===== src/rtl/regfile_wb_queue_pkg.sv =====
// Shared types and widths for the register-file writeback queue.
package regfile_wb_queue_pkg;

    localparam int unsigned XLEN     = 64;
    localparam int unsigned NUM_REGS = 32;
    localparam int unsigned AW       = $clog2(NUM_REGS);

    // One pending register-file write.
    typedef struct packed {
        logic [AW-1:0]   rd;
        logic [XLEN-1:0] data;
    } wb_req_t;

endpackage


===== src/rtl/regfile_wb_queue_if.sv =====
// Writeback request handshake plus the register-file write port.
interface regfile_wb_queue_if;
    import regfile_wb_queue_pkg::*;

    logic            wb_valid;
    logic            wb_ready;
    logic [AW-1:0]   wb_rd;
    logic [XLEN-1:0] wb_data;

    logic            rf_RegWrite;
    logic [AW-1:0]   rf_rd;
    logic [XLEN-1:0] rf_WriteData;

    // Datapath / register-file side.
    modport master (
        output wb_valid, wb_rd, wb_data,
        input  wb_ready, rf_RegWrite, rf_rd, rf_WriteData
    );

    // Queue side.
    modport slave (
        input  wb_valid, wb_rd, wb_data,
        output wb_ready, rf_RegWrite, rf_rd, rf_WriteData
    );

endinterface


===== src/rtl/regfile_wb_queue_store.sv =====
// In-order entry storage with valid bits, pointers, occupancy count and
// youngest-match forwarding search for two read addresses.
module regfile_wb_queue_store
    import regfile_wb_queue_pkg::*;
#(
    parameter  int unsigned DEPTH = 4,
    localparam int unsigned PW    = $clog2(DEPTH),
    localparam int unsigned CW    = PW + 1
) (
    input  logic            clk,
    input  logic            rst_n,
    input  logic            i_push,
    input  wb_req_t         i_push_req,
    input  logic            i_pop,
    input  logic [AW-1:0]   i_rs1,
    input  logic [AW-1:0]   i_rs2,
    output wb_req_t         o_head,
    output logic [CW-1:0]   o_count,
    output logic            o_fwd1_hit,
    output logic [XLEN-1:0] o_fwd1_data,
    output logic            o_fwd2_hit,
    output logic [XLEN-1:0] o_fwd2_data
);

    wb_req_t          r_mem [DEPTH];
    logic [DEPTH-1:0] r_valid;
    logic [PW-1:0]    r_head;
    logic [PW-1:0]    r_tail;
    logic [CW-1:0]    r_count;

    // Pointer, valid-bit and occupancy bookkeeping; pointers wrap naturally.
    always_ff @(posedge clk or negedge rst_n) begin
        if (!rst_n) begin
            r_head  <= '0;
            r_tail  <= '0;
            r_count <= '0;
            r_valid <= '0;
        end else begin
            if (i_push) begin
                r_valid[r_tail] <= 1'b1;
                r_tail          <= r_tail + PW'(1);
            end
            if (i_pop) begin
                r_valid[r_head] <= 1'b0;
                r_head          <= r_head + PW'(1);
            end
            if (i_push && !i_pop) begin
                r_count <= r_count + CW'(1);
            end else if (!i_push && i_pop) begin
                r_count <= r_count - CW'(1);
            end
        end
    end

    // Payload needs no reset: it is only observed through a set valid bit.
    always_ff @(posedge clk) begin
        if (i_push) begin
            r_mem[r_tail] <= i_push_req;
        end
    end

    // Walk oldest to youngest so a later match overrides an earlier one.
    always_comb begin
        logic [PW-1:0] w_idx;
        w_idx       = '0;
        o_fwd1_hit  = 1'b0;
        o_fwd1_data = '0;
        o_fwd2_hit  = 1'b0;
        o_fwd2_data = '0;
        for (int unsigned i = 0; i < DEPTH; i++) begin
            w_idx = r_head + PW'(i);
            if (r_valid[w_idx] && (i_rs1 != '0) && (r_mem[w_idx].rd == i_rs1)) begin
                o_fwd1_hit  = 1'b1;
                o_fwd1_data = r_mem[w_idx].data;
            end
            if (r_valid[w_idx] && (i_rs2 != '0) && (r_mem[w_idx].rd == i_rs2)) begin
                o_fwd2_hit  = 1'b1;
                o_fwd2_data = r_mem[w_idx].data;
            end
        end
    end

    assign o_head  = r_mem[r_head];
    assign o_count = r_count;

endmodule


===== src/rtl/regfile_wb_queue.sv =====
// Writeback queue: accepts (rd, data) requests, buffers them in order and
// drains one per cycle into the register file, forwarding pending values.
module regfile_wb_queue
    import regfile_wb_queue_pkg::*;
#(
    parameter  int unsigned DEPTH = 4,
    localparam int unsigned CW    = $clog2(DEPTH) + 1
) (
    input  logic                 clk,
    input  logic                 rst_n,
    regfile_wb_queue_if.slave    wb_if,
    input  logic                 i_hold,
    input  logic [AW-1:0]        i_rs1,
    input  logic [AW-1:0]        i_rs2,
    output logic                 o_fwd1_hit,
    output logic [XLEN-1:0]      o_fwd1_data,
    output logic                 o_fwd2_hit,
    output logic [XLEN-1:0]      o_fwd2_data,
    output logic [CW-1:0]        o_count,
    output logic                 o_empty
);

    logic          w_ready;
    logic          w_push;
    logic          w_pop;
    wb_req_t       w_push_req;
    wb_req_t       w_head;
    logic [CW-1:0] w_count;

    // Handshake and drain decisions; ready looks only at stored occupancy
    // (gated by reset so nothing is offered while held in reset).
    always_comb begin
        w_ready         = rst_n && (w_count < CW'(DEPTH));
        w_pop           = (w_count != '0) && !i_hold;
        // Writes to x0 complete the handshake but are never queued.
        w_push          = wb_if.wb_valid && w_ready && (wb_if.wb_rd != '0);
        w_push_req.rd   = wb_if.wb_rd;
        w_push_req.data = wb_if.wb_data;
    end

    // Register-file port shows the head entry only while committing.
    always_comb begin
        wb_if.rf_RegWrite  = w_pop;
        wb_if.rf_rd        = '0;
        wb_if.rf_WriteData = '0;
        if (w_pop) begin
            wb_if.rf_rd        = w_head.rd;
            wb_if.rf_WriteData = w_head.data;
        end
    end

    assign wb_if.wb_ready = w_ready;
    assign o_count        = w_count;
    assign o_empty        = (w_count == '0);

    regfile_wb_queue_store #(
        .DEPTH (DEPTH)
    ) u_store (
        .clk         (clk),
        .rst_n       (rst_n),
        .i_push      (w_push),
        .i_push_req  (w_push_req),
        .i_pop       (w_pop),
        .i_rs1       (i_rs1),
        .i_rs2       (i_rs2),
        .o_head      (w_head),
        .o_count     (w_count),
        .o_fwd1_hit  (o_fwd1_hit),
        .o_fwd1_data (o_fwd1_data),
        .o_fwd2_hit  (o_fwd2_hit),
        .o_fwd2_data (o_fwd2_data)
    );

endmodule

===== src/flat_wrapper.sv =====
// flat-port wrapper written by rule: the top's interface ports become plain ports
module regfile_wb_queue_flat import regfile_wb_queue_pkg::*;
#(
    parameter  int unsigned DEPTH = 4,
    localparam int unsigned CW    = $clog2(DEPTH) + 1
)
  (clk, rst_n, i_hold, i_rs1, i_rs2, o_fwd1_hit, o_fwd1_data, o_fwd2_hit, o_fwd2_data, o_count, o_empty, wb_if_wb_valid, wb_if_wb_rd, wb_if_wb_data, wb_if_wb_ready, wb_if_rf_RegWrite, wb_if_rf_rd, wb_if_rf_WriteData);
  regfile_wb_queue_if wb_if_i ();
  input  logic clk;
  input  logic rst_n;
  input  logic i_hold;
  input  logic [AW-1:0] i_rs1;
  input  logic [AW-1:0] i_rs2;
  output logic o_fwd1_hit;
  output logic [XLEN-1:0] o_fwd1_data;
  output logic o_fwd2_hit;
  output logic [XLEN-1:0] o_fwd2_data;
  output logic [CW-1:0] o_count;
  output logic o_empty;
  input wire logic [$bits(wb_if_i.wb_valid)-1:0] wb_if_wb_valid;
  input wire logic [$bits(wb_if_i.wb_rd)-1:0] wb_if_wb_rd;
  input wire logic [$bits(wb_if_i.wb_data)-1:0] wb_if_wb_data;
  output wire logic [$bits(wb_if_i.wb_ready)-1:0] wb_if_wb_ready;
  output wire logic [$bits(wb_if_i.rf_RegWrite)-1:0] wb_if_rf_RegWrite;
  output wire logic [$bits(wb_if_i.rf_rd)-1:0] wb_if_rf_rd;
  output wire logic [$bits(wb_if_i.rf_WriteData)-1:0] wb_if_rf_WriteData;
  assign wb_if_i.wb_valid = wb_if_wb_valid;
  assign wb_if_i.wb_rd = wb_if_wb_rd;
  assign wb_if_i.wb_data = wb_if_wb_data;
  assign wb_if_wb_ready = wb_if_i.wb_ready;
  assign wb_if_rf_RegWrite = wb_if_i.rf_RegWrite;
  assign wb_if_rf_rd = wb_if_i.rf_rd;
  assign wb_if_rf_WriteData = wb_if_i.rf_WriteData;
  regfile_wb_queue #(.DEPTH(DEPTH)) u_core (.clk(clk), .rst_n(rst_n), .wb_if(wb_if_i), .i_hold(i_hold), .i_rs1(i_rs1), .i_rs2(i_rs2), .o_fwd1_hit(o_fwd1_hit), .o_fwd1_data(o_fwd1_data), .o_fwd2_hit(o_fwd2_hit), .o_fwd2_data(o_fwd2_data), .o_count(o_count), .o_empty(o_empty));
endmodule

===== config.mk =====
export PLATFORM = asap7
export DESIGN_NAME = regfile_wb_queue_flat
export DESIGN_NICKNAME = d
export VERILOG_FILES = /design/src/rtl/regfile_wb_queue_pkg.sv /design/src/rtl/regfile_wb_queue_if.sv /design/src/rtl/regfile_wb_queue_store.sv /design/src/rtl/regfile_wb_queue.sv /design/src/flat_wrapper.sv
export SDC_FILE = /design/constraint.sdc
export NUM_CORES = 1
export LEC_CHECK = 0
export ABC_AREA = 0
export BUFFER_PORTS_ARGS = -buffer_cell BUFx4_ASAP7_75t_R
export CORE_MARGIN = 1
export CORE_UTILIZATION = 61
export CORNER = TC
export CTS_BUF_LIST = BUFx4_ASAP7_75t_R BUFx8_ASAP7_75t_R BUFx16f_ASAP7_75t_R
export DETAILED_ROUTE_END_ITERATION = 10
export HOLD_SLACK_MARGIN = 3.0
export PLACE_DENSITY = 0.84
export SLEW_MARGIN = 20
export SYNTH_ARGS = -nofsm -noshare
export SYNTH_HDL_FRONTEND = slang
export SYNTH_SLANG_ARGS = --single-unit

===== constraint.sdc =====
# times in ps, capacitances in fF
create_clock -name clk -period 530 [get_ports clk]
set_input_delay 53 -clock clk [delete_from_list [all_inputs] [get_ports clk]]
set_output_delay 53 -clock clk [all_outputs]
set_load 0.5 [all_outputs]

==> results of run 1 <==
[metrics by stage]
| stage | instance area [um2] | setup WS (ps) |
|---|---|---|
| floorplan | 353 | 72.7 |
| global placement | 377 | 7.48 |
| detailed placement | 377 | -0.422 |
| CTS | 406 | -80.2 |
| global route | 414 | -123 |
| finish | 414 | -116 |
[cells in the mapped netlist, types with 6 or more instances]
library cell  instances  area (um2)
DFFHQNx1            276        80.5
DFFASRHQNx1          11        4.17
AOI21x1             187        21.8
AND2x2              284        24.8
BUFx3                 7       0.612
OR4x1                 6       0.612
XOR2x2               12        1.92
NAND2x1             346        30.3
OA21x2              154        15.7
AO21x1              609        53.3
NOR2x1              327        28.6
INVx1               113        4.94
AND4x1               64        6.53
BUFx6f                7        1.02
AND3x1                9       0.787
OA211x2             231        26.9
OR3x1                18        1.57
AO22x1                6       0.787
AO221x1              65        9.48
BUFx2               284        20.7
OAI21x1              21        2.45
XNOR2x2              22        3.53
OR2x2                71        6.21
[cell type report]
type                       count  area share, %
clock buffer                  30           1.81
clock inverter                 2          0.102
inverter                     114           1.24
multi-input combinational   2464           58.7
sequential                   287           20.5
tap                          176           1.24
tie                           11          0.116
timing repair buffer         529           16.3
timing repair inverter         1         0.0141
[worst max-delay path: cells and delay by family, from the launching register on]
family | cells | cell delay, ps
flip-flops | 1 | 61
buffers and inverters | 5 | 183
AO/OA/AOI/OAI | 4 | 165
AND/OR/NAND/NOR | 1 | 11
[worst max path at each step]
stage | startpoint | to | slack [ps] | cells past startpoint
6_report | u_core.u_store.r_head[1]$_DFFE_PN0P_ | o_fwd2_data[36] | -116 | 10
3_5_place_dp | u_core.u_store.r_head[0]$_DFFE_PN0P_ | o_fwd2_data[32] | -0.4 | 11
2_1_floorplan | u_core.u_store.r_head[1]$_DFFE_PN0P_ | o_fwd2_data[10] | 73 | 10
3_3_place_gp | u_core.u_store.r_head[0]$_DFFE_PN0P_ | o_fwd2_data[1] | 7 | 11
4_1_cts | u_core.u_store.r_head[0]$_DFFE_PN0P_ | o_fwd2_data[1] | -80 | 13
5_1_grt | u_core.u_store.r_head[1]$_DFFE_PN0P_ | o_fwd2_data[45] | -123 | 10
[power groups by stage]
stage | Clock, W | Combinational [W] | Sequential [W]
after floorplan | 0 | 0.00397 | 0.00156
after global placement | 0 | 0.00456 | 0.00159
after detailed placement | 0 | 0.00463 | 0.00159
after CTS | 0.000531 | 0.00483 | 0.00157
after global routing | 0.000549 | 0.00523 | 0.00160
final | 0.000532 | 0.00507 | 0.00158
[sequential cells by signal, summed over array words and instances, names as in the netlist]
signal	flops
u_core.u_store.r_head	2
u_core.u_store.r_tail	2
u_core.u_store.r_valid	4
u_core.u_store.r_mem	276
u_core.u_store.o_count	3
[layer usage]
metal | GRT usage, % | share of wire (%) | vias up
M4 | 4.08 | 16 | 374
M7 | 0 | 0 | -
M2 | 36.0 | 31 | 16396
M3 | 34.3 | 50 | 2800
M5 | 3.66 | 4.1 | 0
M6 | 0 | 0 | 0
M1 | - | - | 11477
[logic make-up (layout without fill, tap and decap cells)]
group	after synthesis	count (layout)
fa+ha+maj	1	1
buf+inv	414	676
other cells	1	11
compound gates	1291	1291
simple gates	1138	1138
xor+xnor	34	34
flops	287	287
[timing repair]
| item | 4_1_cts | 5_1_grt |
|---|---|---|
| cloned | 29 | 7 |
| gates resized for setup | 231 | 109 |
| hold buffers | 72 | 0 |
| setup buffers | 40 | 15 |
| endpoints found under the hold margin | 206 | 0 |
| pin swaps | 116 | 108 |
| endpoints found under the setup margin | 137 | 180 |
==> load_flow_metrics.sql, run 1 <==
INSERT INTO impl_metrics (metric_group, metric, value, unit) VALUES
('finish', 'fill_cells', '2713', ''),
('finish', 'antenna-diode-count', '0', ''),
('yosys', 'synth_area_per_cell', '0.112', 'um2'),
('finish', 'layout.area.seq', '84.7', 'um2'),
('sta', 'finalCriticalPeriod', '646', 'ps'),
('worst_setup_path', 'crit_path_top_delay_cell', 'OA211x2', ''),
('worst_setup_path', 'reg2reg_depth', '6', ''),
('place', 'gp_congestion', '0.603', ''),
('finish', 'area_of_the_multi_input_gates', '243', 'um2'),
('sta', 'fmax', '1.55', 'GHz'),
('finish', 'instances_no_fill', '3614', ''),
('finish', 'final_core_util', '72.5', '%'),
('finish', 'final_common_cell', 'AO21x1', ''),
('clock_network', 'number_of_buffers_between_clock_root_and_the_deepest_sink', '3', ''),
('route', 'routed_wire_length_per_instance', '2.68', 'um'),
('die', 'ioPinCount', '288', ''),
('die', 'dieWidth', '26.1', 'um'),
('global_routing', 'grt.overflow.total', '0', ''),
('worst_setup_path', 'timing.rr.start', 'u_core.u_store.o_count[2]$_DFFE_PN0P_', ''),
('yosys', 'synth.cell_area', '353', 'um2'),
('die', 'core_area', '571', 'um2'),
('sta', 'fin_setup_tns', '-10253', 'ps'),
('sta', 'layout_setup_ws', '-116', 'ps'),
('sta', 'whs', '12.0', 'ps'),
('power', 'power_switching_share', '42.0', '%'),
('worst_setup_path', 'reg2reg_slack', '133', 'ps'),
('worst_setup_path', 'timing.critical_path.fanout_max', '85', ''),
('hold_path', 'min_delay_path_depth', '3', ''),
('hold_path', 'worst_hold_startpoint', 'wb_if_wb_data[52]', ''),
('finish', 'mostFrequentLayoutCells', '601 x AO21x1, 342 x NAND2x1, 327 x NOR2x1', ''),
('worst_setup_path', 'end_kind', 'primary output', ''),
('power', 'seqPwrFrac', '22.0', '%'),
('finish', 'fraction_of_final_layout_cells_with_drive_strength_greater_than_1', '39.6', '%'),
('clock_network', 'tritoncts_sink_count', '287', ''),
('yosys', 'synthXorXnorAreaFrac', '1.54', '%'),
('route', 'drt-vias-per-instance', '8.59', ''),
('clock_network', 'worst_setup_hold_path_clk_slew', '17', 'ps'),
('sta', 'period_share', '122', '%'),
('yosys', 'synth.yosys.warnings', '1', ''),
('global_routing', 'maximum_number_of_pins_on_one_net_before_global_route_repair', '164', ''),
('finish', 'nets', '3510', ''),
('power', 'combinationalPowerShare', '70.6', '%'),
('die', 'floorplan.die.height', '26.1', 'um'),
('route', 'm3WireLength', '4800', 'um'),
('yosys', 'synth_comb_area_leader', 'compound AO/OA/AOI/OAI gates', ''),
('die', 'floorplan.die_area', '679', 'um2'),
('power', 'switchingPower', '0.00302', 'W'),
('place', 'place_inst', '3424', ''),
('yosys', 'yosys_register_bits', '287', ''),
('clock_network', 'cts-htree-levels', '1', ''),
('clock_network', 'root_buffer', 'BUFx8', ''),
('route', 'tritonroute_pass_1_iters', '4', ''),
('route', 'final_antenna_net_count', '0', ''),
('route', 'routedLengthm2', '2960', 'um'),
('status', 'failed_checks', 'setup timing', ''),
('global_routing', 'first_global_vias', '27541', ''),
('sta', 'finalClockSkew', '7.85', 'ps'),
('sta', 'timing_worst_slew_pin_value', '249', 'ps'),
('clock_network', 'cts_tree', 'built', ''),
('route', 'remaining_routing_drc_violations', '0', ''),
('power', 'peakVddDrop', '8.13', 'mV'),
('yosys', 'synth-main-ff-cell', 'DFFHQNx1', ''),
('die', 'initial_core_utilization', '61.8', '%'),
('yosys', 'synth_instances', '3166', ''),
('worst_setup_path', 'critical_path_required', '477', 'ps'),
('yosys', 'synth_compound_area_share', '37.8', '%'),
('status', 'outcome', 'finished with violations', ''),
('sta', 'finalSetupViolCount', '161', ''),
('power', 'pwr_density_cell', '17400', 'nW/um2'),
('place', 'io_buffers', '287', ''),
('worst_setup_path', 'cpPeakStageDelay', '74', 'ps');
No activity file was read; power rests on OpenSTA's default activity.
==> run 2: changes to the inputs <==
Settings changed: REMOVE_ABC_BUFFERS from default to 1.
Clock period 530 ps to 720 ps, I/O delays scaled along.
==> run 2 against run 1 <==
  * Utilization decreased by 5.7 points
  * Critical endpoint is now o_fwd2_data[42]
  * Register-to-register slack better by 160 ps
  * The flow still finishes with violations (setup timing)
  * Largest cell class unchanged
  * Count of clock-buffer cells in the layout decreased by 8
  * Combinational power down 32%
  * Highest routed layer is now M6
  * Wire length fell by 12%
  * Non-clock buffer count is 183 lower
  * Largest power group unchanged
  * Global-route usage shrank 1.6 points
  * Clock power down 35%
  * Cell area fell by 7.8%
  * Hold slack improved by 2.7 ps
==> load_flow_metrics.sql, run 2 (synthesized netlist as in run 1, its figures left out) <==
INSERT INTO impl_metrics (metric_group, metric, value, unit) VALUES
('finish', 'antenna-diode-count', '0', ''),
('place', 'placed_cell_area', '371', 'um2'),
('die', 'initial_core_utilization', '61.8', '%'),
('sta', 'fin_setup_tns', '-4.82', 'ps'),
('hold_path', 'hold_path.class', 'input port to register', ''),
('worst_setup_path', 'critical_path_required', '648', 'ps'),
('global_routing', 'maximum_number_of_pins_on_one_net_before_global_route_repair', '187', ''),
('global_routing', 'global_route_wire_length_before_repair', '13100', 'um'),
('route', 'drt-vias-per-instance', '8.50', ''),
('sta', 'layout_setup_ws', '-1.44', 'ps'),
('clock_network', 'cts-htree-levels', '1', ''),
('finish', 'final_common_cell', 'AO21x1', ''),
('global_routing', 'first_global_vias', '26063', ''),
('route', 'remaining_routing_drc_violations', '0', ''),
('power', 'design_power_total', '0.00494', 'W'),
('global_routing', 'grt.m3_usage', '31.5', '%'),
('route', 'routed_wire_length_per_instance', '2.49', 'um'),
('sta', 'slew-limit-headroom', '19.6', '%'),
('hold_path', 'hold_path_end', 'u_core.u_store.r_mem[3][42]$_DFFE_PP_', ''),
('finish', 'final_core_util', '66.8', '%'),
('die', 'ioPinCount', '288', ''),
('route', 'tritonroute_pass_1_iters', '5', ''),
('place', 'io_buffers', '287', ''),
('route', 'routed-via-count', '29141', ''),
('clock_network', 'worst_setup_hold_path_clk_slew', '20', 'ps'),
('route', 'detail_route.iter0.violations', '589', ''),
('worst_setup_path', 'setup.worst_path.start', 'u_core.u_store.r_head[1]$_DFFE_PN0P_', ''),
('sta', 'finalClockSkew', '9.50', 'ps'),
('sta', 'final_hold_viol_count', '0', ''),
('sta', 'fmax', '1.39', 'GHz'),
('global_routing', 'groute.usage.overall', '14.5', '%'),
('sta', 'period_share', '100', '%'),
('sta', 'slew_violations', '0', ''),
('sta', 'finalCriticalPeriod', '721', 'ps'),
('finish', 'layout.area.seq', '84.7', 'um2'),
('place', 'detailed_place_hpwl', '5590', 'um'),
('sta', 'timing_worst_slew_pin_value', '257', 'ps'),
('power', 'total_leakage_power', '358', 'nW'),
('finish', 'fraction_of_final_layout_cells_with_drive_strength_greater_than_1', '35.7', '%'),
('clock_network', 'insertion_delay', '88', 'ps'),
('worst_setup_path', 'reg2reg_depth', '6', ''),
('status', 'outcome', 'finished with violations', ''),
('finish', 'largest_register_ffs', '276', ''),
('clock_network', 'root_buffer', 'BUFx8', ''),
('finish', 'finish.instance_area', '381', 'um2'),
('worst_setup_path', 'crit_arrival', '649', 'ps'),
('finish', 'regMostFlops', 'u_core.u_store.r_mem', ''),
('worst_setup_path', 'criticalPathCategory', 'register to primary output', ''),
('die', 'placementRows', '88', ''),
('global_routing', 'busiest_layer', 'M2', ''),
('worst_setup_path', 'timing.rr.start', 'u_core.u_store.o_count[2]$_DFFE_PN0P_', ''),
('sta', 'finalSetupViolCount', '6', ''),
('finish', 'nets', '3326', ''),
('sta', 'grt_setup_unrepaired', 'false', ''),
('power', 'peakVddDrop', '4.28', 'mV'),
('hold_path', 'worst_hold_startpoint', 'wb_if_wb_data[42]', ''),
('worst_setup_path', 'end_kind', 'primary output', ''),
('finish', 'syn2layout_area_growth', '8.06', '%'),
('worst_setup_path', 'rr_endpoint', 'u_core.u_store.r_mem[0][59]$_DFFE_PP_', ''),
('worst_setup_path', 'reg2reg_slack', '290', 'ps'),
('place', 'gp_congestion', '0.601', ''),
('global_routing', 'grt.overflow.total', '0', ''),
('die', 'core_area', '571', 'um2'),
('clock_network', 'cts_tree', 'built', ''),
('power', 'pwr_density_cell', '13000', 'nW/um2'),
('global_routing', 'm4_usage', '3.26', '%'),
('flow_run', 'cap_violations', '0', ''),
('global_routing', 'grt.m2_usage', '32.5', '%'),
('hold_path', 'min_delay_path_depth', '2', ''),
('clock_network', 'tritoncts_sink_count', '287', ''),
('die', 'dieWidth', '26.1', 'um'),
('die', 'floorplan.die_area', '679', 'um2'),
('finish', 'mostFrequentLayoutCells', '609 x AO21x1, 346 x NAND2x1, 327 x NOR2x1', ''),
('finish', 'area_of_the_multi_input_gates', '241', 'um2'),
('clock_network', 'number_of_buffers_between_clock_root_and_the_deepest_sink', '3', ''),
('route', 'final_antenna_net_count', '0', ''),
('clock_network', 'numCtsBuffers', '17', ''),
('worst_setup_path', 'timing.critical_path.fanout_max', '124', ''),
('die', 'floorplan.die.height', '26.1', 'um'),
('route', 'postRouteWirelength', '8540', 'um'),
('place', 'detailedPlace.worstSlack', '107', 'ps'),
('finish', 'fill_cells', '3022', ''),
('worst_setup_path', 'start_kind', 'register', ''),
('status', 'failed_checks', 'setup timing', '');
[run 2: cell type report]
| cell class | instances | share of cell area, % |
|---|---|---|
| multi-input cells | 2464 | 63.1 |
| flip-flops and latches | 287 | 22.2 |
| repair buffers | 346 | 10.2 |
| clock buffers | 22 | 1.60 |
| inverters | 114 | 1.36 |
| well taps | 176 | 1.35 |
| tie cells | 11 | 0.126 |
| clock inverters | 6 | 0.103 |
| repair inverters | 1 | 0.0229 |
[run 2: critical path, cell delays in order, from the launching register on]
cell and delay [ps]:
DFFASRHQNx1 88, BUFx12 48, OA211x2 51, OR2x2 26, XNOR2x2 28, AND5x1 61
BUFx24 51, NAND2x1 18, OA211x2 45, AO221x1 32, BUFx4 26
[run 2: repair_timing]
action	in CTS	in global routing
gates resized for setup	0	7
setup buffers	0	9
endpoints found under the hold margin	11	0
hold buffers	2	0
setup endpoints to repair	0	51
[run 2: how the worst max path moves through the flow]
stage,endpoint,cells after the start,slack [ps]
2_1_floorplan,o_fwd2_data[10],8,-3689
3_3_place_gp,o_fwd2_data[12],11,116
3_5_place_dp,o_fwd2_data[61],11,107
4_1_cts,o_fwd2_data[61],11,9
5_1_grt,o_fwd2_data[61],11,0.5
6_report,o_fwd2_data[42],10,-1
[run 2: through the flow]
stage                     hold WS (ps)  std cells
after floorplan                   50.8       2876
after global placement            68.3       3379
after detailed placement          68.8       3379
after CTS                         10.4       3409
after global routing              10.2       3427
final                             14.7       3427
[run 2: power by group]
part / internal (W) / switching (W) / total, W / leakage, nW
Clock: 0.000181 / 0.000167 / 0.000348 / 9.88
Combinational: 0.00173 / 0.00171 / 0.00344 / 283
Sequential: 0.000931 / 0.000228 / 0.00116 / 65.2
[run 2: routing by layer]
metal / wire, um / vias up / part of all wire, %
M3: 4330 / 2154 / 51
M4: 1140 / 260 / 13
M7: 0 / - / 0
M2: 2810 / 15619 / 33
M6: 3 / 0 / 0.035
M1: - / 11106 / -
M5: 256 / 2 / 3.0
==> run 3: changes to the inputs <==
==> constraint.sdc (replaced) <==
# times in ps, capacitances in fF
create_clock -name clk -period 720 [get_ports clk]
set_input_delay 108 -clock clk [delete_from_list [all_inputs] [get_ports clk]]
set_output_delay 108 -clock clk [all_outputs]
set_load 0.5 [all_outputs]
==> run 3 against run 2 <==
  * The flow now finishes without violations
  * Cell area grew 0.95%
  * Die area is the same
  * Final cell count grew 0.23%
  * Combinational power grew 2%
  * Flip-flop and latch count is the same
  * Critical path depth grew 2
  * Wire length grew 2.8%
  * Clock skew shrank 0.32 ps
  * Critical path type unchanged
==> load_flow_metrics.sql, run 3 (synthesized netlist as in run 1, its figures left out) <==
INSERT INTO impl_metrics (metric_group, metric, value, unit) VALUES
('status', 'outcome', 'finished clean', ''),
('route', 'm3WireLength', '4340', 'um'),
('clock_network', 'insertion_delay', '88', 'ps'),
('sta', 'whs', '18.0', 'ps'),
('power', 'peakVddDrop', '4.43', 'mV'),
('place', 'detailed_place_hpwl', '5540', 'um'),
('finish', 'antenna-diode-count', '0', ''),
('sta', 'slew-limit-headroom', '28.7', '%'),
('sta', 'timing_worst_slew_pin_value', '228', 'ps'),
('worst_setup_path', 'critical_path_buf_inv_count', '5', ''),
('worst_setup_path', 'timing.critical_path.depth', '12', ''),
('sta', 'finalClockSkew', '9.19', 'ps'),
('sta', 'slew_violations', '0', ''),
('finish', 'final_common_cell', 'AO21x1', ''),
('global_routing', 'first_global_vias', '26136', ''),
('sta', 'fmax', '1.40', 'GHz'),
('worst_setup_path', 'critical_path_required', '612', 'ps'),
('worst_setup_path', 'path_delay_family', 'compound AO/OA/AOI/OAI gates', ''),
('clock_network', 'number_of_buffers_between_clock_root_and_the_deepest_sink', '3', ''),
('route', 'tritonroute_pass_1_iters', '4', ''),
('place', 'io_buffers', '287', ''),
('global_routing', 'maximum_number_of_pins_on_one_net_before_global_route_repair', '195', ''),
('worst_setup_path', 'start_kind', 'register', ''),
('worst_setup_path', 'crit_path_top_delay_cell', 'OA211x2', ''),
('flow_run', 'cap_violations', '0', ''),
('clock_network', 'cts-htree-levels', '1', ''),
('finish', 'fraction_of_final_layout_cells_with_drive_strength_greater_than_1', '35.9', '%'),
('global_routing', 'grt.overflow.total', '0', ''),
('power', 'total_leakage_power', '365', 'nW'),
('global_routing', 'global_route_wire_length_before_repair', '13100', 'um'),
('finish', 'mostFrequentLayoutCells', '608 x AO21x1, 344 x NAND2x1, 327 x NOR2x1', ''),
('clock_network', 'cts_hold_buf', '0', ''),
('sta', 'fin_setup_tns', '0', 'ps'),
('route', 'drt-vias-per-instance', '8.64', ''),
('route', 'postRouteWirelength', '8780', 'um'),
('worst_setup_path', 'crit_arrival', '609', 'ps'),
('sta', 'layout_setup_ws', '3.36', 'ps'),
('route', 'detail_route.iter0.violations', '809', ''),
('route', 'remaining_routing_drc_violations', '0', ''),
('worst_setup_path', 'cp_common_cell', 'OA211x2', ''),
('finish', 'fill_cells', '2873', ''),
('worst_setup_path', 'timing.critical_path.fanout_max', '62', ''),
('worst_setup_path', 'cp_cell_sequence', 'BUFx6f, BUFx3, BUFx16f, OA211x2, OR3x1, AO22x2, OR5x1, OA211x2, BUFx10, OA211x2, AO221x1, BUFx4', ''),
('global_routing', 'groute.usage.overall', '14.4', '%'),
('die', 'ioPinCount', '288', ''),
('finish', 'regMostFlops', 'u_core.u_store.r_mem', ''),
('worst_setup_path', 'reg2reg_depth', '6', ''),
('route', 'routedLengthm2', '2910', 'um'),
('clock_network', 'cts_tree', 'built', ''),
('sta', 'final_hold_viol_count', '0', ''),
('clock_network', 'numCtsBuffers', '17', ''),
('sta', 'period_share', '99.5', '%'),
('die', 'placementRows', '88', ''),
('route', 'final_antenna_net_count', '0', ''),
('clock_network', 'tritoncts_sink_count', '287', ''),
('finish', 'largest_register_ffs', '276', ''),
('route', 'routed-wl-m4', '1270', 'um'),
('finish', 'layout.area.seq', '84.7', 'um2'),
('worst_setup_path', 'end_kind', 'primary output', ''),
('finish', 'final_core_util', '67.4', '%'),
('die', 'initial_core_utilization', '61.8', '%'),
('finish', 'area_of_the_multi_input_gates', '241', 'um2'),
('finish', 'syn2layout_area_growth', '9.08', '%'),
('die', 'dieWidth', '26.1', 'um'),
('die', 'floorplan.die.height', '26.1', 'um'),
('die', 'floorplan.die_area', '679', 'um2'),
('sta', 'finalSetupViolCount', '0', ''),
('power', 'pwr_density_cell', '13000', 'nW/um2'),
('finish', 'nets', '3334', ''),
('die', 'core_area', '571', 'um2'),
('route', 'routed_wire_length_per_instance', '2.56', 'um'),
('clock_network', 'root_buffer', 'BUFx8', ''),
('hold_path', 'hold_path.class', 'input port to async pin', ''),
('worst_setup_path', 'criticalPathCategory', 'register to primary output', ''),
('sta', 'finalCriticalPeriod', '717', 'ps'),
('place', 'detailedPlace.worstSlack', '79.4', 'ps'),
('worst_setup_path', 'cpPeakStageDelay', '64', 'ps'),
('route', 'routed-via-count', '29668', ''),
('clock_network', 'worst_setup_hold_path_clk_slew', '19', 'ps'),
('place', 'gp_congestion', '0.603', '');
[run 3: changes by cell type in the layout (fill, tap and decap cells not counted), moves of 3 or more]
cell and delta:
BUFx3 -4, BUFx16f +6, BUFx6f +7, INVx5 +3
[run 3: final cells by class]
class                           instances  area share [%]
Tie cell                               11           0.125
Multi-Input combinational cell       2464            62.6
Sequential cell                       287            22.0
Clock buffer                           20            1.51
Timing Repair Buffer                  354            10.9
Tap cell                              176            1.33
Clock inverter                          8           0.174
Inverter                              114            1.36
Timing Repair inverter                  1          0.0151
[run 3: metrics by stage]
step / instance area, um2 / total power (W) / cells
after detailed placement: 371 / 0.00451 / 3382
after global routing: 385 / 0.00517 / 3435
after floorplan: 331 / 0.00355 / 2876
after CTS: 378 / 0.00486 / 3410
final: 385 / 0.00501 / 3435
after global placement: 371 / 0.00445 / 3382
[run 3: report_power, final]
group	leakage (nW)	switching, W	internal (W)
logic	290	0.00173	0.00177
registers	65.2	0.000225	0.000930
clock network	9.91	0.000173	0.000177
total	365	0.00213	0.00287
[run 3: worst paths after layout]
path	from	endpoint	slack, ps
setup / recovery	u_core.u_store.r_head[0]$_DFFE_PN0P_	o_fwd2_data[16]	3
hold / removal	rst_n	u_core.u_store.o_count[2]$_DFFE_PN0P_	18
setup reg to reg	u_core.u_store.o_count[2]$_DFFE_PN0P_	u_core.u_store.r_mem[0][1]$_DFFE_PP_	327
hold reg to reg	u_core.u_store.r_mem[1][63]$_DFFE_PP_	u_core.u_store.r_mem[1][63]$_DFFE_PP_	69
max in group asynchronous	rst_n	u_core.u_store.r_tail[1]$_DFFE_PN0P_	681
min in group clk	wb_if_wb_rd[2]	u_core.u_store.r_mem[2][66]$_DFFE_PP_	50
[run 3: layer usage]
metal  vias to the layer above  part of all wire [%]  global-route usage, %
M4                         285                    14                   3.07
M5                           4                   3.0                   2.46
M3                        2442                    49                   30.4
M1                       11122                     -                      -
M2                       15815                    33                   33.9
M6                           0                 0.034                      0
M7                           -                     0                      0
[run 3: timing repair]
action	in CTS	in global routing
gates cloned	0	9
resized for setup	7	16
endpoints found under the setup margin	107	125
setup buffers	0	8
pin swaps	0	5
